### src/rtl/sub_borrow_pipe.sv
// sub_borrow_pipe: two-stage 8-bit borrow-lookahead subtractor, diff = a - b - bin.
// Stage 1 resolves the low nibble and the mid borrow; stage 2 resolves the high nibble.
// Build macro SUB_BORROW_PIPE_SAT_EN selects unsigned saturating subtract (underflow -> 8'h00).
module sub_borrow_pipe (
  input  logic       clk,
  input  logic       rst_n,
  input  logic [7:0] a,
  input  logic [7:0] b,
  input  logic       bin,
  input  logic       in_valid,
  output logic       in_ready,
  output logic [7:0] diff,
  output logic       bout,
  output logic       out_valid,
  input  logic       out_ready
);

  // Stage 1 registers
  logic       s1_valid;
  logic [3:0] s1_dlo;
  logic       s1_bmid;
  logic [3:0] s1_ahi;
  logic [3:0] s1_bhi;

  logic       s1_adv;
  logic       s2_adv;

  // Low nibble terms; lo_br[i] is the borrow into bit i, lo_br[4] = br[3]
  logic [3:0] lo_g;
  logic [3:0] lo_p;
  logic [3:0] lo_d;
  logic [4:0] lo_br;

  // High nibble terms; hi_br[0] = br[3], hi_br[4] = br[7]
  logic [3:0] hi_g;
  logic [3:0] hi_p;
  logic [3:0] hi_d;
  logic [4:0] hi_br;

  logic [7:0] diff_nxt;

  assign s2_adv   = ~out_valid | out_ready;
  assign s1_adv   = ~s1_valid | s2_adv;
  assign in_ready = s1_adv & rst_n;

  // Borrow lookahead over bits 3:0 of the live operands
  always_comb begin
    lo_br[0] = bin;
    for (int i = 0; i < 4; i++) begin
      lo_g[i]     = ~a[i] & b[i];
      lo_p[i]     = ~(a[i] ^ b[i]);
      lo_d[i]     = a[i] ^ b[i] ^ lo_br[i];
      lo_br[i+1]  = lo_g[i] | (lo_p[i] & lo_br[i]);
    end
  end

  // Stage 1 capture: load on advance, hold otherwise
  always_ff @(posedge clk) begin
    if (!rst_n) begin
      s1_valid <= 1'b0;
      s1_dlo   <= 4'h0;
      s1_bmid  <= 1'b0;
      s1_ahi   <= 4'h0;
      s1_bhi   <= 4'h0;
    end else if (s1_adv) begin
      s1_valid <= in_valid;
      s1_dlo   <= lo_d;
      s1_bmid  <= lo_br[4];
      s1_ahi   <= a[7:4];
      s1_bhi   <= b[7:4];
    end
  end

  // Borrow lookahead over bits 7:4 from the stage 1 registers
  always_comb begin
    hi_br[0] = s1_bmid;
    for (int i = 0; i < 4; i++) begin
      hi_g[i]     = ~s1_ahi[i] & s1_bhi[i];
      hi_p[i]     = ~(s1_ahi[i] ^ s1_bhi[i]);
      hi_d[i]     = s1_ahi[i] ^ s1_bhi[i] ^ hi_br[i];
      hi_br[i+1]  = hi_g[i] | (hi_p[i] & hi_br[i]);
    end
    diff_nxt = {hi_d, s1_dlo};
`ifdef SUB_BORROW_PIPE_SAT_EN
    if (hi_br[4]) begin
      diff_nxt = 8'h00;
    end
`endif
  end

  // Stage 2 capture: output registers hold while stalled
  always_ff @(posedge clk) begin
    if (!rst_n) begin
      out_valid <= 1'b0;
      diff      <= 8'h00;
      bout      <= 1'b0;
    end else if (s2_adv) begin
      out_valid <= s1_valid;
      diff      <= diff_nxt;
      bout      <= hi_br[4];
    end
  end

endmodule

### config.mk
export PLATFORM = asap7
export DESIGN_NAME = sub_borrow_pipe
export DESIGN_NICKNAME = d
export VERILOG_FILES = /design/src/rtl/sub_borrow_pipe.sv
export SDC_FILE = /design/constraint.sdc
export NUM_CORES = 1
export LEC_CHECK = 0
export BUFFER_PORTS_ARGS = -buffer_cell BUFx2_ASAP7_75t_R
export CAP_MARGIN = 15
export CORE_ASPECT_RATIO = 1.4
export CORE_MARGIN = 2
export CORE_UTILIZATION = 40
export CORNER = BC
export DETAILED_ROUTE_END_ITERATION = 6
export SYNTH_ARGS = -nofsm -noshare
export SYNTH_HDL_FRONTEND = slang
export SYNTH_SLANG_ARGS = --single-unit
### constraint.sdc
# times in ps, capacitances in fF
create_clock -name clk -period 403 [get_ports clk]
set_input_delay 0 -clock clk [delete_from_list [all_inputs] [get_ports clk]]
set_output_delay 0 -clock clk [all_outputs]
set_load 5 [all_outputs]
==> results of run 1 <==
-- flip-flops by register name, summed over array words and instances (netlist names) --
name	cells
diff	8
s1_dlo	4
s1_bhi	4
bout	1
s1_valid	1
out_valid	1
s1_bmid	1
s1_ahi	4
-- layout by cell type (no fill, tap or decap), drive strengths merged --
cell type,count
OA21,2
NAND2,22
DFFHQN,24
NOR2,2
INV,34
OA211,22
NOR3,1
FA,8
BUF,59
-- power by group --
group	internal, uW	total, uW	switching (uW)
registers	99.9	107	6.88
clock network	11.7	40.6	29.0
logic	26.1	50.2	24.1
total	138	198	59.9
-- critical path: stages (launching register included) --
cell and delay [ps]:
DFFHQNx1 46, INVx1 12, FAx1 17, INVx1 12, FAx1 17, INVx1 12
FAx1 17, INVx1 12, FAx1 27, OA211x2 23
-- metrics by stage --
step | instance area [sq um] | instances | util [%]
2_1_floorplan | 15.8 | 119 | -
3_3_place_gp | 19.1 | 197 | 51.9
3_5_place_dp | 19.1 | 197 | 51.9
4_1_cts | 21.2 | 226 | 57.6
5_1_grt | 21.2 | 226 | 57.6
6_report | 21.2 | 226 | 57.6
-- cell families (layout without fill, tap and decap cells) --
family,count (synthesis),after routing
buffers and inverters,38,93
AO/OA/AOI/OAI,24,24
adder cells (fa/ha/maj),8,8
flip-flops,24,24
AND/OR/NAND/NOR,25,25
-- final cells by class --
cell class              instances  area [sq um]
inverters                      33          1.44
multi-input cells              57          6.85
clock inverters                 1        0.0729
repair buffers                 56          4.08
well taps                      52          1.52
clock buffers                   3         0.219
flip-flops and latches         24          7.00
fillers                       203          15.6
-- worst paths after layout --
check	to	slack (ps)	cells past startpoint
setup reg to reg	diff[7]	202	9
hold / removal	s1_dlo[2]	1	4
setup / recovery	diff[7]	202	9
hold reg to reg	diff[1]	55	2
-- layer usage --
metal  vias up  global-route usage (%)
M1         458                       -
M2         577                    7.13
M3          51                    6.09
M4          18                    1.73
M5           0                    1.63
M6           0                       0
M7           -                       0
-- repair_timing --
item / CTS / global route
hold endpoints to repair: 14 / 0
setup endpoints to repair: 0 / 0
setup buffers: 0 / 0
hold buffers: 25 / 0
==> results.cfg, run 1 <==
[synthesis]
synth.ff_latch_count = 24
syn_area_sq_um = 15.8
yosysWarnings = 1
syn_area_per_cell_sq_um = 0.132
synthAdderAreaFrac_pct = 10.4
netlist.area_leader.share_pct = 44.4
synth-seq-area-share_pct = 44.4
synth_most_common_cell = INVx1
synth_largest_area_cell = DFFHQNx1
synthTopCellsByCount = INVx1, DFFHQNx1, NAND2x1, OA211x2, FAx1
synth_area_leaders = DFFHQNx1, OA211x2, NAND2x1, FAx1, INVx1
synth_comb_area_leader = compound AO/OA/AOI/OAI gates
synth_ff_type = DFFHQNx1
synth-simple-area-share_pct = 15.5
synth-xor-area-share_pct = 0
synthCells = 119
synth_fp_nets = 148
ys_types = 12
postSynth.asyncResetShare_pct = 0
synth_compound_area_share_pct = 17.6

[routing]
m4_length_um = 20
ant_nets = 0
vias = 1104
drc = 0
first_pass_iters = 2
wl_um = 281
via_per_inst = 4.88
m2_length_um = 114
top_layer_used = M5
dr_wl_m3_um = 127
routedWlPerCell_um = 1.24
drt-initial-drc-count = 23

[timing]
fin_crit_sh_pct = 49.9
clock_skew_ps = 1.31
hold_ws_ps = 1.21
relSlewSlack_pct = 70.4
drv_slew = 0
period_needed_ps = 201
rsz0062_at_grt = false
finalSetupTns_ps = 0
worstMarginPinSlew_ps = 94.7
hold_viol_final = 0
clock.fmax_mhz = 4970
setup_viol_count_final = 0
setup_ws_ps = 202

[clocking]
cts-htree-levels = 1
tritoncts.num_buffers = 3
clock_sinks = 24
cts_root_buffer = BUFx2
clkLatencyLatePin_ps = 38
path_clk_slew_ps = 33
cts_buffer_depth = 2
cts-resized-gates = 0
cts_tree = done

[setup_path]
reg2reg_from = s1_bmid
crit_path_start = s1_bmid
critical_path_class = reg -> reg
required_ps = 435
arrival_ps = 233
cp-start-kind = register
end_kind = register
worstPathMaxFanout = 2

[run_status]
status = finished clean

[placement]
gp_congestion = 0.494
io_buffers = 31
dp_hpwl_um = 215
dpl_worst_slack_ps = 199

[floorplan]
start_util_pct = 42.9
ioPinCount = 32
num_rows = 26
die_area_sq_um = 106
core-area_sq_um = 36.8
fp.dieW_um = 9.31
die_y_um = 11.4

[global_route]
grt_overflow = 0
grt_pass1_wl_um = 482
grt_usage_pct = 3.37
grt_pass1_vias = 1087
grt_max_degree = 29

[power_and_ir_drop]
power.total_uw = 198
ir_drop_uv = 3520
p_per_area_nw_per_um2 = 9330
leakage_uw = 0.0121

[cells_and_area]
drive_above_1_share_pct = 49.4
fin_nets = 204
antenna_cells = 0
areaGrowthSynthToFinish_pct = 34.4

[worst_hold_path]
hold_class = in -> reg
min-delay-start = a[2]

[job]
maxCapViolCount = 0
No activity file was read; power rests on OpenSTA's default activity.
==> run 2: changes to the inputs <==
Clock period 403 ps to 200 ps, I/O delays scaled along.
==> run 2 against run 1 <==
Worst setup slack worse by 200 ps. Count of clock-buffer cells in the layout stayed put. Largest cell class unchanged. Clock skew is 0.46 ps higher. Critical endpoint unchanged.
==> results.cfg, run 2 (synthesized netlist as in run 1, its figures left out) <==
[routing]
routedWlPerCell_um = 1.23
vias = 1096
drt-initial-drc-count = 28
via_per_inst = 4.74
first_pass_iters = 3
ant_nets = 0
wl_um = 284
drc = 0

[global_route]
grt_max_degree = 26
grt_usage_pct = 3.45
grt_pass1_vias = 1151
grt_overflow = 0
grt_pass1_wl_um = 497

[cells_and_area]
drive_above_1_share_pct = 50.8
multi_input_area_sq_um = 6.85
postLayoutCellArea_sq_um = 21.7
fill_cells = 227
fin_nets = 209
layout_common_cells = BUFx2, INVx1, DFFHQNx1
largest_reg_flops = 8
areaGrowthSynthToFinish_pct = 37.6
seqCellArea_sq_um = 7.00
final_common_cell = BUFx2
antenna_cells = 0
registers.top_by_ff_count = diff

[timing]
clock_skew_ps = 1.76
hold_viol_final = 0
relSlewSlack_pct = 81.0
fin_crit_sh_pct = 99.9
worstMarginPinSlew_ps = 60.8
period_needed_ps = 200
setup_viol_count_final = 0
drv_slew = 0
clock.fmax_mhz = 5000
rsz0062_at_grt = true

[clocking]
cts-resized-gates = 0
cts_root_buffer = BUFx2
clock_sinks = 24
path_clk_slew_ps = 31
cts_tree = done
tritoncts.num_buffers = 3
cts_buffer_depth = 2
clkLatencyLatePin_ps = 36
cts-htree-levels = 1

[power_and_ir_drop]
ir_drop_uv = 7810
p_per_area_nw_per_um2 = 18500
power.total_uw = 401
leakage_uw = 0.0127

[setup_path]
slowest_stage = DFFHQNx1
cp_top_family = adder cells
end_kind = register
slowest_delay_ps = 44
cp-start-kind = register
arrival_ps = 231
required_ps = 231
path_cells = INVx1, FAx1, INVx1, FAx1, INVx1, FAx1, INVx1, FAx1, OA211x2
crit_buf_inv = 4
critical_path_class = reg -> reg
worstPathMaxFanout = 2

[placement]
postPlaceCellArea_sq_um = 19.4
io_buffers = 31
dp_hpwl_um = 219
gp_congestion = 0.496

[worst_hold_path]
hold_class = in -> reg

[run_status]
status = finished clean

[floorplan]
core-area_sq_um = 36.8
die_y_um = 11.4
ioPinCount = 32
die_area_sq_um = 106
fp.dieW_um = 9.31
num_rows = 26
start_util_pct = 42.9

[job]
maxCapViolCount = 0
[run 2: changes by cell type in the layout (fill, tap and decap cells not counted), sizes merged]
cell  delta
BUF      +5
[run 2: final cells by class]
| type | instances | share of cell area [%] |
|---|---|---|
| clock inverters | 1 | 0.336 |
| flip-flops and latches | 24 | 32.3 |
| inverters | 33 | 6.66 |
| well taps | 52 | 6.99 |
| clock buffers | 3 | 1.01 |
| multi-input cells | 57 | 31.6 |
| repair buffers | 61 | 21.1 |
[run 2: report_power, final]
| part | switching (uW) | internal (uW) | leakage, uW |
|---|---|---|---|
| Combinational | 50.2 | 55.4 | 0.00871 |
| Sequential | 13.6 | 201 | 0.00384 |
| Clock | 57.1 | 23.5 | 0.000179 |
| Total | 121 | 280 | 0.0127 |
[run 2: per-stage QoR]
| step | setup slack (ps) | util (%) | cells | setup TNS (ps) | hold slack, ps |
|---|---|---|---|---|---|
| after floorplan | 3.80 | - | 119 | 0 | 5.59 |
| after global placement | 2.68 | 52.7 | 200 | 0 | 17.6 |
| after detailed placement | -1.32 | 52.7 | 200 | -1.32 | 17.7 |
| after CTS | 0.635 | 58.5 | 229 | 0 | 0.899 |
| after global routing | -11.4 | 59.0 | 231 | -11.4 | 0.659 |
| final | 0.155 | 59.0 | 231 | 0 | 1.86 |
[run 2: path summary, 6_finish.rpt]
path         slack (ps)       from  cells after the start        end
max                 0.2    s1_bmid                      9    diff[7]
min reg2reg          55  s1_dlo[1]                      2    diff[1]
min                   2       a[2]                      4  s1_dlo[2]
max reg2reg         0.2    s1_bmid                      9    diff[7]
[run 2: metal layers]
layer / vias to the layer above / share of wire, % / wire length, um / global-route usage, %
M4: 19 / 8.5 / 24 / 1.70
M7: - / 0 / 0 / 0
M5: 0 / 6.7 / 19 / 1.89
M3: 46 / 47 / 134 / 6.53
M1: 468 / - / - / -
M6: 0 / 0 / 0 / 0
M2: 563 / 37 / 104 / 6.83
[run 2: timing repair]
item / in CTS / in global routing
hold endpoints to repair: 14 / 0
setup buffers: 0 / 2
setup endpoints to repair: 0 / 2
hold buffers: 25 / 0
[run 2: worst reg2reg max path, stage by stage, from the launching register on]
cell	delay, ps
DFFHQNx1	44
INVx1	12
FAx1	17
INVx1	12
FAx1	17
INVx1	12
FAx1	17
INVx1	13
FAx1	27
OA211x2	23
==> run 3: changes to the inputs <==
Clock period 200 ps to 220 ps, I/O delays scaled along.
==> run 3 against run 2 <==
Clock power is 19% lower. Worst hold slack improved by 0.96 ps. Count of clock-buffer cells in the layout unchanged. Non-clock buffer count fell by 5. Final cell count is 2.6% lower. Fmax rose by 0.55%. Critical endpoint unchanged. Sequential power is 9.3% lower. Critical path type unchanged. Largest cell class unchanged. Design area is 2.6% lower.
==> results.cfg, run 3 (synthesized netlist as in run 1, its figures left out) <==
[worst_hold_path]
hold_class = in -> reg
min_to = s1_dlo[3]
min-delay-start = a[3]
hold_depth = 4

[floorplan]
die_area_sq_um = 106
num_rows = 26
fp.dieW_um = 9.31
die_y_um = 11.4
core-area_sq_um = 36.8
start_util_pct = 42.9
ioPinCount = 32

[timing]
rsz0062_at_grt = false
drv_slew = 0
setup_viol_count_final = 0
fin_crit_sh_pct = 90.3
clock.fmax_mhz = 5030
relSlewSlack_pct = 70.1
hold_viol_final = 0
finalSetupTns_ps = 0
clock_skew_ps = 3.46
worstMarginPinSlew_ps = 95.7
period_needed_ps = 199

[cells_and_area]
layout_common_cells = BUFx2, INVx1, DFFHQNx1
areaGrowthSynthToFinish_pct = 33.9
fill_cells = 195
drive_above_1_share_pct = 49.1
multi_input_area_sq_um = 6.85
largest_reg_flops = 8
seqCellArea_sq_um = 7.00
final_common_cell = BUFx2
antenna_cells = 0
postLayoutCellArea_sq_um = 21.1
fin_nets = 204
registers.top_by_ff_count = diff
stdcell_count = 225

[setup_path]
rrSetupSlack_ps = 21
path_cells = INVx1, FAx1, INVx1, FAx1, INVx1, FAx1, INVx1, FAx1, OA211x2
slowest_delay_ps = 45
slowest_stage = DFFHQNx1
worstPathMaxFanout = 2
critical_path_class = reg -> reg
arrival_ps = 229
reg2reg_to = diff[7]
required_ps = 250
cp-start-kind = register
end_kind = register
reg2regPathDepth = 9
reg2reg_from = s1_bhi[0]

[power_and_ir_drop]
comb_power_share_pct = 26.1
ir_drop_uv = 6300
p_int_uw = 250
switchingPower_uw = 104
p_seq_share_pct = 55.3
p_per_area_nw_per_um2 = 16700
power.total_uw = 353
leakage_uw = 0.0121
power_frac_clock_pct = 18.6
switching_share_pct = 29.3

[routing]
drt-initial-drc-count = 17
first_pass_iters = 3
wl_um = 280
vias = 1066
ant_nets = 0
drc = 0
routedWlPerCell_um = 1.24
via_per_inst = 4.74

[global_route]
m2_usage_pct = 7.02
grt_use_m3_pct = 6.25
grt-busiest-layer = M2
m4_usage_pct = 1.51
grt_usage_pct = 3.34
grt_overflow = 0
grt_max_degree = 29
grt_pass1_vias = 1084
grt_pass1_wl_um = 482

[job]
maxCapViolCount = 0

[placement]
io_buffers = 31
place_inst = 197
postPlaceCellArea_sq_um = 19.1
gp_congestion = 0.494
dp_hpwl_um = 215

[clocking]
cts_root_buffer = BUFx2
clock_sinks = 24
cts_tree = done
path_clk_slew_ps = 29
postCtsSetupBuffers = 0
tritoncts.num_buffers = 3
clkLatencyLatePin_ps = 36
cts-htree-levels = 1
cts_buffer_depth = 2

[run_status]
status = finished clean
## run 3: layout make-up
cell class	instances	area share, %
Inverter	33	6.84
Sequential cell	24	33.1
Tap cell	52	7.18
Timing Repair Buffer	56	19.3
Clock buffer	3	1.04
Multi-Input combinational cell	57	32.5
## run 3: metal layers
layer | up-vias | routed length, um
M1 | 457 | -
M2 | 553 | 118
M3 | 40 | 127
M4 | 16 | 18
M5 | 0 | 16
M6 | 0 | 0
M7 | - | 0
## run 3: per-stage QoR
| step | utilization, % | setup slack [ps] | hold WS (ps) |
|---|---|---|---|
| 2_1_floorplan | - | 23.8 | 5.59 |
| 3_3_place_gp | 51.9 | 20.5 | 17.7 |
| 3_5_place_dp | 51.9 | 16.4 | 17.8 |
| 4_1_cts | 57.4 | 19.2 | 2.20 |
| 5_1_grt | 57.4 | 10.3 | 2.12 |
| 6_report | 57.4 | 21.3 | 2.82 |
## run 3: repair_timing
action / 4_1_cts / 5_1_grt
hold buffers: 25 / 0
endpoints found under the hold margin: 14 / 0
resized for setup: 0 / 0
## run 3: how the worst max path moves through the flow
stage / from / endpoint / slack, ps / cells after the start
finish: s1_bhi[0] / diff[7] / 21 / 9
global route: s1_bmid / diff[7] / 10 / 9
CTS: s1_bmid / diff[7] / 19 / 9
detailed placement: s1_bmid / diff[7] / 16 / 9
global placement: s1_bmid / diff[7] / 20 / 9
floorplan: s1_bmid / diff[7] / 24 / 9
## run 3: worst max-delay path, delay by kind of cell, from the launching register on
| family | cells | cell delay (ps) |
|---|---|---|
| fa+ha+maj | 4 | 77 |
| flops | 1 | 45 |
| compound gates | 1 | 23 |
| buf+inv | 4 | 48 |
## run 3: power groups by stage
| stage | Clock, uW | Combinational, uW | Sequential, uW |
|---|---|---|---|
| after global routing | 70.7 | 97.3 | 197 |
| after global placement | 0 | 82.0 | 202 |
| after CTS | 67.1 | 93.2 | 196 |
| after floorplan | 0 | 61.5 | 201 |
| after detailed placement | 0 | 82.8 | 202 |
| final | 65.6 | 92.2 | 195 |
